### config.mk
export PLATFORM = asap7
export DESIGN_NAME = slt_arbiter
export DESIGN_NICKNAME = d
export VERILOG_FILES = /design/src/rtl/slt_arbiter_pkg.sv /design/src/rtl/rr_arbiter.sv /design/src/rtl/slt.sv /design/src/rtl/slt_arbiter.sv
export SDC_FILE = /design/constraint.sdc
export NUM_CORES = 1
export LEC_CHECK = 0
export BUFFER_PORTS_ARGS = -buffer_cell BUFx2_ASAP7_75t_R
export CAP_MARGIN = 10
export CORE_ASPECT_RATIO = 0.8
export CORE_UTILIZATION = 25
export CORNER = WC
export DETAILED_ROUTE_END_ITERATION = 16
export PLACE_DENSITY = 0.53
export SKIP_LAST_GASP = 1
export SYNTH_ARGS = -nofsm -noshare
export SYNTH_HDL_FRONTEND = slang
export SYNTH_SLANG_ARGS = --single-unit
export TNS_END_PERCENT = 1
### constraint.sdc
# times in ps, capacitances in fF
create_clock -name clk -period 770 [get_ports clk]
set_clock_uncertainty 20 [all_clocks]
set_input_delay 154 -clock clk [delete_from_list [all_inputs] [get_ports clk]]
set_output_delay 154 -clock clk [all_outputs]
set_load 0.5 [all_outputs]
### src/rtl/slt_arbiter_pkg.sv
// Shared definitions for slt_arbiter: FSM encoding, parameter defaults and a
// modular-increment helper used for the round-robin pointer.
package slt_arbiter_pkg;

  localparam int WIRE_DEF = 32;
  localparam int NREQ_DEF = 4;
  localparam int IDW_DEF  = 2;

  typedef enum logic [1:0] {
    IDLE = 2'd0,
    CMP  = 2'd1,
    RESP = 2'd2
  } state_e;

  // (v + 1) mod n for 0 <= v < n, without a general divider.
  function automatic int unsigned wrap_inc(input int unsigned v, input int unsigned n);
    return (v + 1 >= n) ? 0 : v + 1;
  endfunction

endpackage

### src/rtl/rr_arbiter.sv
// Combinational round-robin arbiter: grants the first asserted request at or
// after ptr_i, wrapping modulo NREQ. ptr_i must be below NREQ.
module rr_arbiter
  import slt_arbiter_pkg::*;
#(
  parameter int NREQ = NREQ_DEF,
  parameter int IDW  = IDW_DEF
) (
  input  logic [NREQ-1:0] req_i,
  input  logic [IDW-1:0]  ptr_i,
  input  logic            en_i,
  output logic [NREQ-1:0] grant_o,
  output logic [IDW-1:0]  idx_o
);

  logic [IDW-1:0] cand [NREQ];

  // cand[k] is the requester examined k-th in priority order.
  generate
    for (genvar gi = 0; gi < NREQ; gi++) begin : g_cand
      logic [IDW:0] sum;
      assign sum      = {1'b0, ptr_i} + (IDW+1)'(gi);
      assign cand[gi] = (sum >= (IDW+1)'(NREQ)) ? IDW'(sum - (IDW+1)'(NREQ))
                                                : sum[IDW-1:0];
    end
  endgenerate

  always_comb begin
    logic found;
    found   = 1'b0;
    grant_o = '0;
    idx_o   = '0;
    for (int k = 0; k < NREQ; k++) begin
      if (!found && en_i && req_i[cand[k]]) begin
        found            = 1'b1;
        grant_o[cand[k]] = 1'b1;
        idx_o            = cand[k];
      end
    end
  end

endmodule

### src/rtl/slt.sv
// Sign-magnitude set-less-than: MSB is the sign, low WIRE-1 bits the magnitude.
// Result is 1 in bit 0 when a < b; upper bits are always zero.
module slt #(
  parameter int WIRE = 32
) (
  input  logic [WIRE-1:0] a_i,
  input  logic [WIRE-1:0] b_i,
  output logic [WIRE-1:0] y_o
);

  logic            sa;
  logic            sb;
  logic [WIRE-2:0] ma;
  logic [WIRE-2:0] mb;
  logic            lt;

  assign sa = a_i[WIRE-1];
  assign sb = b_i[WIRE-1];
  assign ma = a_i[WIRE-2:0];
  assign mb = b_i[WIRE-2:0];

  // -0 compares below +0, so sign alone decides whenever the signs differ.
  always_comb begin
    lt = 1'b0;
    case ({sa, sb})
      2'b10:   lt = 1'b1;
      2'b01:   lt = 1'b0;
      2'b00:   lt = (ma < mb);
      default: lt = (ma > mb);
    endcase
  end

  assign y_o = {{(WIRE-1){1'b0}}, lt};

endmodule

### src/rtl/slt_arbiter.sv
// Round-robin front end sharing one slt comparator among NREQ requesters.
// Optional macro SLT_ARBITER_UNSIGNED_EN adds req_uns for full-width unsigned compares.
module slt_arbiter
  import slt_arbiter_pkg::*;
#(
  parameter int WIRE = WIRE_DEF,
  parameter int NREQ = NREQ_DEF,
  parameter int IDW  = IDW_DEF
) (
  input  logic                 clk,
  input  logic                 rst_n,
  input  logic [NREQ-1:0]      req_valid,
  output logic [NREQ-1:0]      req_ready,
  input  logic [NREQ*WIRE-1:0] req_a,
  input  logic [NREQ*WIRE-1:0] req_b,
`ifdef SLT_ARBITER_UNSIGNED_EN
  input  logic [NREQ-1:0]      req_uns,
`endif
  output logic                 resp_valid,
  input  logic                 resp_ready,
  output logic [IDW-1:0]       resp_id,
  output logic [WIRE-1:0]      resp_data,
  output logic                 busy
);

  state_e          state_q, state_d;
  logic [IDW-1:0]  ptr_q, ptr_d;
  logic [IDW-1:0]  id_q, id_d;
  logic [WIRE-1:0] a_q, a_d;
  logic [WIRE-1:0] b_q, b_d;
  logic            resp_valid_q, resp_valid_d;
  logic [IDW-1:0]  resp_id_q, resp_id_d;
  logic [WIRE-1:0] resp_data_q, resp_data_d;
`ifdef SLT_ARBITER_UNSIGNED_EN
  logic            uns_q, uns_d;
`endif

  logic [WIRE-1:0] a_arr [NREQ];
  logic [WIRE-1:0] b_arr [NREQ];
  logic [NREQ-1:0] grant;
  logic [IDW-1:0]  grant_idx;
  logic            arb_en;
  logic [WIRE-1:0] slt_y;
  logic [WIRE-1:0] cmp_y;

  generate
    for (genvar gi = 0; gi < NREQ; gi++) begin : g_unpack
      assign a_arr[gi] = req_a[gi*WIRE +: WIRE];
      assign b_arr[gi] = req_b[gi*WIRE +: WIRE];
    end
  endgenerate

  // Grants only in IDLE and never while reset is asserted.
  assign arb_en = (state_q == IDLE) && rst_n;

  rr_arbiter #(
    .NREQ (NREQ),
    .IDW  (IDW)
  ) u_rr (
    .req_i   (req_valid),
    .ptr_i   (ptr_q),
    .en_i    (arb_en),
    .grant_o (grant),
    .idx_o   (grant_idx)
  );

  slt #(
    .WIRE (WIRE)
  ) u_slt (
    .a_i (a_q),
    .b_i (b_q),
    .y_o (slt_y)
  );

`ifdef SLT_ARBITER_UNSIGNED_EN
  assign cmp_y = uns_q ? {{(WIRE-1){1'b0}}, (a_q < b_q)} : slt_y;
`else
  assign cmp_y = slt_y;
`endif

  always_comb begin
    state_d      = state_q;
    ptr_d        = ptr_q;
    id_d         = id_q;
    a_d          = a_q;
    b_d          = b_q;
    resp_valid_d = resp_valid_q;
    resp_id_d    = resp_id_q;
    resp_data_d  = resp_data_q;
`ifdef SLT_ARBITER_UNSIGNED_EN
    uns_d        = uns_q;
`endif
    case (state_q)
      IDLE: begin
        if (|grant) begin
          a_d     = a_arr[grant_idx];
          b_d     = b_arr[grant_idx];
          id_d    = grant_idx;
`ifdef SLT_ARBITER_UNSIGNED_EN
          uns_d   = req_uns[grant_idx];
`endif
          state_d = CMP;
        end
      end
      CMP: begin
        resp_data_d  = cmp_y;
        resp_id_d    = id_q;
        resp_valid_d = 1'b1;
        state_d      = RESP;
      end
      RESP: begin
        if (resp_ready) begin
          resp_valid_d = 1'b0;
          ptr_d        = IDW'(wrap_inc(32'(id_q), NREQ));
          state_d      = IDLE;
        end
      end
      default: state_d = IDLE;
    endcase
  end

  always_ff @(posedge clk) begin
    if (!rst_n) begin
      state_q      <= IDLE;
      ptr_q        <= '0;
      id_q         <= '0;
      a_q          <= '0;
      b_q          <= '0;
      resp_valid_q <= 1'b0;
      resp_id_q    <= '0;
      resp_data_q  <= '0;
`ifdef SLT_ARBITER_UNSIGNED_EN
      uns_q        <= 1'b0;
`endif
    end else begin
      state_q      <= state_d;
      ptr_q        <= ptr_d;
      id_q         <= id_d;
      a_q          <= a_d;
      b_q          <= b_d;
      resp_valid_q <= resp_valid_d;
      resp_id_q    <= resp_id_d;
      resp_data_q  <= resp_data_d;
`ifdef SLT_ARBITER_UNSIGNED_EN
      uns_q        <= uns_d;
`endif
    end
  end

  assign req_ready  = grant;
  assign resp_valid = resp_valid_q;
  assign resp_id    = resp_id_q;
  assign resp_data  = resp_data_q;
  assign busy       = (state_q != IDLE);

endmodule
==> impl_metrics.yaml, run 1 <==
global_routing:
  gr-total-overflow: 0
  grt_pass1_vias: 8960
  grt_pass1_wl_um: 5070
  grt_usage_pct: 8.20
  grt_max_degree: 78
timing:
  setup-violations-final: 0
  rsz0062_at_grt: "false"
  hold_violations: 0
  min_period_ps: 732
  relSlewSlack_pct: 20.7
  setup_tns_ps: 0
  fin_crit_sh_pct: 95.1
  max_slew.worst_pin.slew_ps: 254
  fmax_mhz: 1370
  slew_viol_final: 0
placed_design:
  hpwl_um: 2670
  placed_cells: 1239
  place_congestion: 0.582
  port_buffers: 271
floorplan:
  pin_count: 303
  chipWidth_um: 24.6
  row_count: 66
  start_util_pct: 25.5
  die_area_um2: 495
  core-area_um2: 402
  die_h_um: 20.1
synth:
  netlist.top_cell.by_area: "DFFHQNx1"
  synth_cell_types: 36
  yosysSeqAreaShare_pct: 21.1
  synthSimpleGateAreaFrac_pct: 24.1
  synthAdderAreaFrac_pct: 0.640
  synthArstFlopShare_pct: 0
  yosys_warnings: 1
  synth_comb_area_leader: "compound AO/OA/AOI/OAI gates"
  synth_cells: 929
  ys_top_cells_by_count: "BUFx2, AND3x1, AO21x1"
  yosysMostFrequentCell: "BUFx2"
  synth-xor-area-share_pct: 3.91
  synthFlopType: "DFFHQNx1"
  synth-compound-area-share_pct: 36.6
  synth_area_leaders: "DFFHQNx1, AND3x1, AO21x1, OA21x2, BUFx2"
  synth.top_cell.area_share_pct: 21.1
  mappedNetlistArea_um2: 102
  synth-seq-cells: 74
  syn_area_per_cell_um2: 0.110
clock_network:
  cts_inserted_buffers: 9
  cts_root_buf: "BUFx8"
  cts.path.max_buffers: 2
  cts_sinks: 74
  post_cts_resized: 0
  cts_tree: "built"
  postCtsSetupRepairBufs: 0
  clk_latency_ps: 79
  cts.clk_slew.worst_paths_ps: 25
  h-tree-depth: 3
  cts_hold_buf: 0
setup_path:
  reg2reg_slack_ps: 38
  crit_fanout: 10
  critPathRequiredTime_ps: 596
  startpoint_type: "flop"
  crit_type: "flop to output port"
  end_kind: "output port"
  arrival_ps: 558
power_and_ir_drop:
  peakVddDrop_mv: 1.79
  power_density_nw_per_um2: 5980
  power_leakage_nw: 1470
run_status:
  outcome: "complete, no violations"
cells_and_area:
  instances_no_fill: 1255
  synthToLayoutAreaGrowth_pct: 18.7
  drive_above_1_share_pct: 49.8
  post-route-util_pct: 30.2
  diodes: 0
  layout.nets: 1381
drt:
  routed-via-count: 9657
  ant_nets: 0
  wl_per_cell_um: 2.79
  dr.pass1.iters: 4
  drc: 0
  wirelength_um: 3500
  dr.first_iter.drc_count: 311
  via_per_inst: 7.69
worst_hold_path:
  hold_class: "flop to flop"
flow_run:
  max_cap_violations: 0
flip-flops by register name, summed over array words and instances (netlist names):
| signal | cells |
|---|---|
| a_q | 32 |
| b_q | 32 |
| id_q | 2 |
| ptr_q | 2 |
| resp_data | 1 |
| resp_id | 2 |
| resp_valid | 1 |
| state_q | 2 |
power by group:
| part | leakage [nW] | switching (mW) | total (mW) | internal (mW) |
|---|---|---|---|---|
| Clock | 51.4 | 0.0362 | 0.0857 | 0.0495 |
| Combinational | 1210 | 0.200 | 0.451 | 0.250 |
| Sequential | 204 | 0.0338 | 0.191 | 0.157 |
layout make-up:
cell class,instances,area [um2]
multi-input cells,646,66.9
repair buffers,299,22.7
fillers,2013,281
tie cells,31,1.36
clock inverters,4,0.350
inverters,57,2.49
well taps,132,3.85
clock buffers,12,2.33
flip-flops and latches,74,21.6
placed cells by master, fill, tap and decap left out, types with 23 or more instances in the layout:
cell type	synthesis	routed
OA22x2	23	23
AO21x1	120	120
XNOR2x2	24	24
INVx1	57	57
BUFx2	139	277
OR4x1	46	46
OA211x2	68	68
TIELOx1	1	31
AND3x1	134	134
AND4x1	29	29
DFFHQNx1	74	74
OA21x2	101	101
NOR2x1	28	28
per-stage QoR:
stage,worst slack [ps],power (mW),area [um2],hold WS (ps)
2_1_floorplan,32.3,0.593,104,79.5
3_3_place_gp,27.4,0.644,119,83.4
3_5_place_dp,18.8,0.645,119,82.1
4_1_cts,35.0,0.730,122,83.2
5_1_grt,16.8,0.757,122,85.2
6_report,37.8,0.728,122,82.7
routing by layer:
metal,wire length (um),vias up,share of wire (%),GRT usage [%]
M1,-,3699,-,-
M2,1390,5103,40,18.4
M3,1470,640,42,14.4
M4,347,213,9.9,3.67
M5,284,2,8.1,3.99
M6,0,0,0,0
M7,0,-,0,0
worst max-delay path, cell delays in order, from the launching register on:
cell and delay (ps):
DFFHQNx1 128, BUFx3 62, OA211x2 51, OA211x2 79, AND2x2 49, AO21x1 40, OA21x2 40, BUFx2 30
cell families (layout without fill, tap and decap cells):
group | after synthesis | count (layout)
adders and majority gates | 5 | 5
other | 1 | 31
buffers and inverters | 208 | 372
and+or+nand+nor | 269 | 269
AOI/OAI and AO/OA | 347 | 347
DFF | 74 | 74
xor gates and xnor gates | 25 | 25
final timing paths:
| check | to | startpoint | cells past startpoint |
|---|---|---|---|
| hold reg to reg | resp_valid$_SDFFE_PN0P_ | resp_valid$_SDFFE_PN0P_ | 2 |
| setup / recovery | req_ready[1] | ptr_q[1]$_SDFFE_PN0P_ | 7 |
| setup reg to reg | b_q[14]$_SDFFE_PN0P_ | ptr_q[1]$_SDFFE_PN0P_ | 9 |
| hold / removal | resp_valid$_SDFFE_PN0P_ | resp_valid$_SDFFE_PN0P_ | 2 |
Note: power is estimated with default switching activity, not from simulation.
==> inputs of run 2 (changes only) <==
==> constraint.sdc (replaced) <==
# times in ps, capacitances in fF
create_clock -name clk -period 794 [get_ports clk]
set_clock_uncertainty 20 [all_clocks]
set_input_delay 158.8 -clock clk [delete_from_list [all_inputs] [get_ports clk]]
set_output_delay 158.8 -clock clk [all_outputs]
set_load 0.5 [all_outputs]
==> run 2 against run 1 <==
Via count grew 0.27%. Sequential share of layout area hardly changed. Worst setup slack improved by 43 ps. Global-route usage shrank 0.11 points. Largest cell class unchanged. Largest power group unchanged.
==> impl_metrics.yaml, run 2 (same netlist as run 1, synthesis figures left out) <==
run_status:
  outcome: "complete, no violations"
floorplan:
  die_area_um2: 495
  start_util_pct: 25.5
  core-area_um2: 402
  die_h_um: 20.1
  pin_count: 303
  row_count: 66
  chipWidth_um: 24.6
cells_and_area:
  fill_cells: 2020
  reg_top3: "a_q: 32 flops, b_q: 32 flops"
  instances_no_fill: 1254
  layout.nets: 1381
  multiInputGateArea_um2: 66.9
  post-route-util_pct: 30.3
  final_cell_mix: "BUFx2, AND3x1, AO21x1"
  regArea_um2: 21.6
  final_common_cell: "BUFx2"
  drive_above_1_share_pct: 49.7
  synthToLayoutAreaGrowth_pct: 19.0
  design_area_um2: 122
  diodes: 0
setup_path:
  end_kind: "output port"
  crit_type: "flop to output port"
  r2r_cells: 9
  reg2reg_slack_ps: 98
  critPathRequiredTime_ps: 615
  max_stage_delay_ps: 114
  path_cells: "AND3x1 > OA211x2 > OA211x2 > AND2x2 > AO21x1 > OA21x2 > BUFx2"
  crit_cells: 7
  crit_fanout: 10
  startpoint_type: "flop"
  cpMostUsedCell: "OA211x2"
  worst-path-buf-inv: 1
  critical_path.top_delay_family: "compound AO/OA/AOI/OAI gates"
  arrival_ps: 534
  critPathSlowestCell: "DFFHQNx1"
placed_design:
  dp_slack_ps: 39.1
  placed_cells: 1239
  placed_cell_area_um2: 119
  place_congestion: 0.587
  port_buffers: 271
  hpwl_um: 2660
clock_network:
  cts.path.max_buffers: 2
  cts_hold_buf: 0
  cts_inserted_buffers: 9
  clk_latency_ps: 79
  cts_sinks: 74
  h-tree-depth: 3
  cts_tree: "built"
  post_cts_resized: 0
  cts.clk_slew.worst_paths_ps: 26
  cts_root_buf: "BUFx8"
  postCtsSetupRepairBufs: 0
timing:
  fin_crit_sh_pct: 89.8
  rsz0062_at_grt: "false"
  relSlewSlack_pct: 20.1
  slew_viol_final: 0
  setup_slack_ps: 81.0
  min_period_ps: 713
  hold_violations: 0
  setup-violations-final: 0
  fmax_mhz: 1400
  timing.hold.ws_ps: 84.1
  setup_tns_ps: 0
  max_slew.worst_pin.slew_ps: 256
drt:
  wl_per_cell_um: 2.76
  dr.first_iter.drc_count: 251
  dr.pass1.iters: 4
  drt-m2-wl_um: 1380
  wirelength_um: 3470
  drc: 0
  routed-via-count: 9683
  m4WireLength_um: 336
  ant_nets: 0
  via_per_inst: 7.72
  m3_length_um: 1460
global_routing:
  grt_pass1_wl_um: 5020
  grt_pass1_vias: 9020
  grt_usage_pct: 8.10
  gr-total-overflow: 0
  grt_max_degree: 78
power_and_ir_drop:
  power_leakage_nw: 1480
  power_uw: 720
  power_density_nw_per_um2: 5900
  peakVddDrop_mv: 1.90
worst_hold_path:
  whs_path_depth: 2
  hold_class: "flop to flop"
flow_run:
  max_cap_violations: 0
==> run 2: cell type report <==
| class | count | area share, % |
|---|---|---|
| tie | 31 | 1.11 |
| multi-input combinational | 646 | 54.9 |
| tap | 132 | 3.16 |
| clock inverter | 3 | 0.215 |
| sequential | 74 | 17.7 |
| inverter | 57 | 2.05 |
| clock buffer | 12 | 2.37 |
| timing repair buffer | 299 | 18.5 |
==> run 2: path summary, 6_finish.rpt <==
kind	startpoint	to
max	state_q[0]$_SDFFE_PN0P_	req_ready[3]
min	resp_valid$_SDFFE_PN0P_	resp_valid$_SDFFE_PN0P_
max reg2reg	ptr_q[0]$_SDFFE_PN0P_	b_q[18]$_SDFFE_PN0P_
min reg2reg	resp_valid$_SDFFE_PN0P_	resp_valid$_SDFFE_PN0P_
==> run 2: worst min-delay path, delay by kind of cell (launching register included) <==
kind / cells / cell delay [ps]
flip-flops: 1 / 78
AO/OA/AOI/OAI: 1 / 36
AND/OR/NAND/NOR: 1 / 12
==> run 2: layer usage <==
layer | global-route usage [%] | part of all wire (%)
M5 | 4.07 | 8.5
M4 | 3.53 | 9.7
M2 | 18.2 | 40
M6 | 0 | 0
M7 | 0 | 0
M3 | 14.2 | 42
==> run 2: where the power goes <==
| group | switching [mW] | internal [mW] |
|---|---|---|
| logic | 0.193 | 0.243 |
| clock network | 0.0349 | 0.0613 |
| registers | 0.0333 | 0.153 |
| total | 0.262 | 0.457 |
==> inputs of run 3 (changes only) <==
--- a/config.mk
+++ b/config.mk
@@ -8,10 +8,11 @@
 export BUFFER_PORTS_ARGS = -buffer_cell BUFx2_ASAP7_75t_R
 export CAP_MARGIN = 10
 export CORE_ASPECT_RATIO = 0.8
-export CORE_UTILIZATION = 25
+export CORE_UTILIZATION = 51
 export CORNER = WC
 export DETAILED_ROUTE_END_ITERATION = 16
-export PLACE_DENSITY = 0.53
+export HOLD_SLACK_MARGIN = 6.0
+export PLACE_DENSITY = 0.88
 export SKIP_LAST_GASP = 1
 export SYNTH_ARGS = -nofsm -noshare
 export SYNTH_HDL_FRONTEND = slang
==> run 3 against run 2 <==
Combinational power is 2% lower. Count of clock-buffer cells in the layout fell by 2. Sequential cell count unchanged. Critical path type unchanged. Largest power group unchanged. Highest routed layer unchanged.
==> impl_metrics.yaml, run 3 (same netlist as run 1, synthesis figures left out) <==
run_status:
  outcome: "complete, no violations"
clock_network:
  clk_latency_ps: 96
  cts_root_buf: "BUFx4"
  cts.path.max_buffers: 2
  cts.clk_slew.worst_paths_ps: 42
  cts_inserted_buffers: 9
  cts_sinks: 74
  postCtsSetupRepairBufs: 0
  cts_tree: "built"
  cts_hold_buf: 0
  h-tree-depth: 3
  post_cts_resized: 0
drt:
  drc: 0
  wirelength_um: 2900
  drt-m2-wl_um: 1020
  dr.first_iter.drc_count: 416
  m4WireLength_um: 415
  routed-via-count: 9823
  m3_length_um: 1230
  via_per_inst: 8.11
  wl_per_cell_um: 2.39
  ant_nets: 0
  dr.pass1.iters: 4
timing:
  setup-violations-final: 0
  fin_crit_sh_pct: 97.6
  min_period_ps: 775
  setup_slack_ps: 18.7
  setup_tns_ps: 0
  fmax_mhz: 1290
  slew_viol_final: 0
  relSlewSlack_pct: 7.18
  timing.hold.ws_ps: 83.5
  hold_violations: 0
  rsz0062_at_grt: "false"
  max_slew.worst_pin.slew_ps: 297
setup_path:
  path_cells: "BUFx3 > OA211x2 > OA211x2 > AND2x2 > AO21x1 > OA21x2 > BUFx2"
  critPathRequiredTime_ps: 615
  max_stage_delay_ps: 140
  startpoint_type: "flop"
  crit_fanout: 12
  end_kind: "output port"
  critical_path.top_delay_family: "compound AO/OA/AOI/OAI gates"
  crit_type: "flop to output port"
  critPathSlowestCell: "DFFHQNx1"
  arrival_ps: 597
  worst-path-buf-inv: 2
  cpMostUsedCell: "OA211x2"
cells_and_area:
  synthToLayoutAreaGrowth_pct: 16.7
  fill_cells: 1076
  design_area_um2: 120
  post-route-util_pct: 61.1
  layout.nets: 1377
  final_common_cell: "BUFx2"
  instances_no_fill: 1211
  final_cell_mix: "BUFx2, AND3x1, AO21x1"
  reg_top3: "a_q: 32 flops, b_q: 32 flops"
  drive_above_1_share_pct: 49.6
  diodes: 0
worst_hold_path:
  hold_class: "primary input to flop"
floorplan:
  pin_count: 303
  start_util_pct: 52.3
  row_count: 46
  core-area_um2: 196
  die_area_um2: 262
  die_h_um: 14.7
  chipWidth_um: 17.8
power_and_ir_drop:
  power_density_nw_per_um2: 5680
  power_uw: 680
  peakVddDrop_mv: 2.58
  power_leakage_nw: 1440
placed_design:
  dp_slack_ps: 45.7
  hpwl_um: 2200
  placed_cells: 1195
  place_congestion: 0.597
  port_buffers: 271
  placed_cell_area_um2: 117
global_routing:
  gr-total-overflow: 0
  grt_pass1_vias: 8901
  grt_pass1_wl_um: 4360
  grt_usage_pct: 12.7
  grt_max_degree: 80
flow_run:
  max_cap_violations: 0
run 3: cell count changes in the layout (fill, tap and decap cells not counted), sizes merged:
cell	before	now
CKINVDC	0	2
BUF	311	305
INV	60	61
run 3: per-layer routing:
| metal | track usage [%] | vias to the layer above | share of wire, % |
|---|---|---|---|
| M7 | 0 | - | 0 |
| M6 | 0 | 0 | 0 |
| M5 | 5.71 | 0 | 8.0 |
| M4 | 4.98 | 228 | 14 |
| M3 | 22.6 | 982 | 42 |
| M2 | 29.2 | 4922 | 35 |
| M1 | - | 3691 | - |
run 3: layout make-up:
class                      count  area, um2  share of cell area, %
inverter                      57       2.49                   2.08
tap                           92       2.68                   2.24
timing repair buffer         295       22.2                   18.5
sequential                    74       21.6                   18.0
tie                           31       1.36                   1.13
multi-input combinational    646       66.9                   55.9
clock inverter                 6       1.08                  0.902
clock buffer                  10       1.36                   1.13
run 3: power breakdown:
part | switching [mW] | leakage [nW] | internal (mW) | total, mW
Sequential | 0.0339 | 204 | 0.152 | 0.186
Clock | 0.0365 | 36.1 | 0.0303 | 0.0668
Combinational | 0.187 | 1200 | 0.240 | 0.427
run 3: worst min-delay path, delay by kind of cell:
kind / cells / cell delay (ps)
simple gates: 1 / 26
compound gates: 1 / 17
buf+inv: 1 / 21
run 3: path summary, 6_finish.rpt:
kind | cells past startpoint | slack, ps | end | from
setup reg to reg | 10 | 59 | a_q[14]$_SDFFE_PN0P_ | ptr_q[1]$_SDFFE_PN0P_
hold / removal | 3 | 83 | state_q[1]$_SDFFE_PN0P_ | resp_ready
hold reg to reg | 2 | 87 | resp_valid$_SDFFE_PN0P_ | resp_valid$_SDFFE_PN0P_
setup / recovery | 7 | 19 | req_ready[1] | ptr_q[1]$_SDFFE_PN0P_
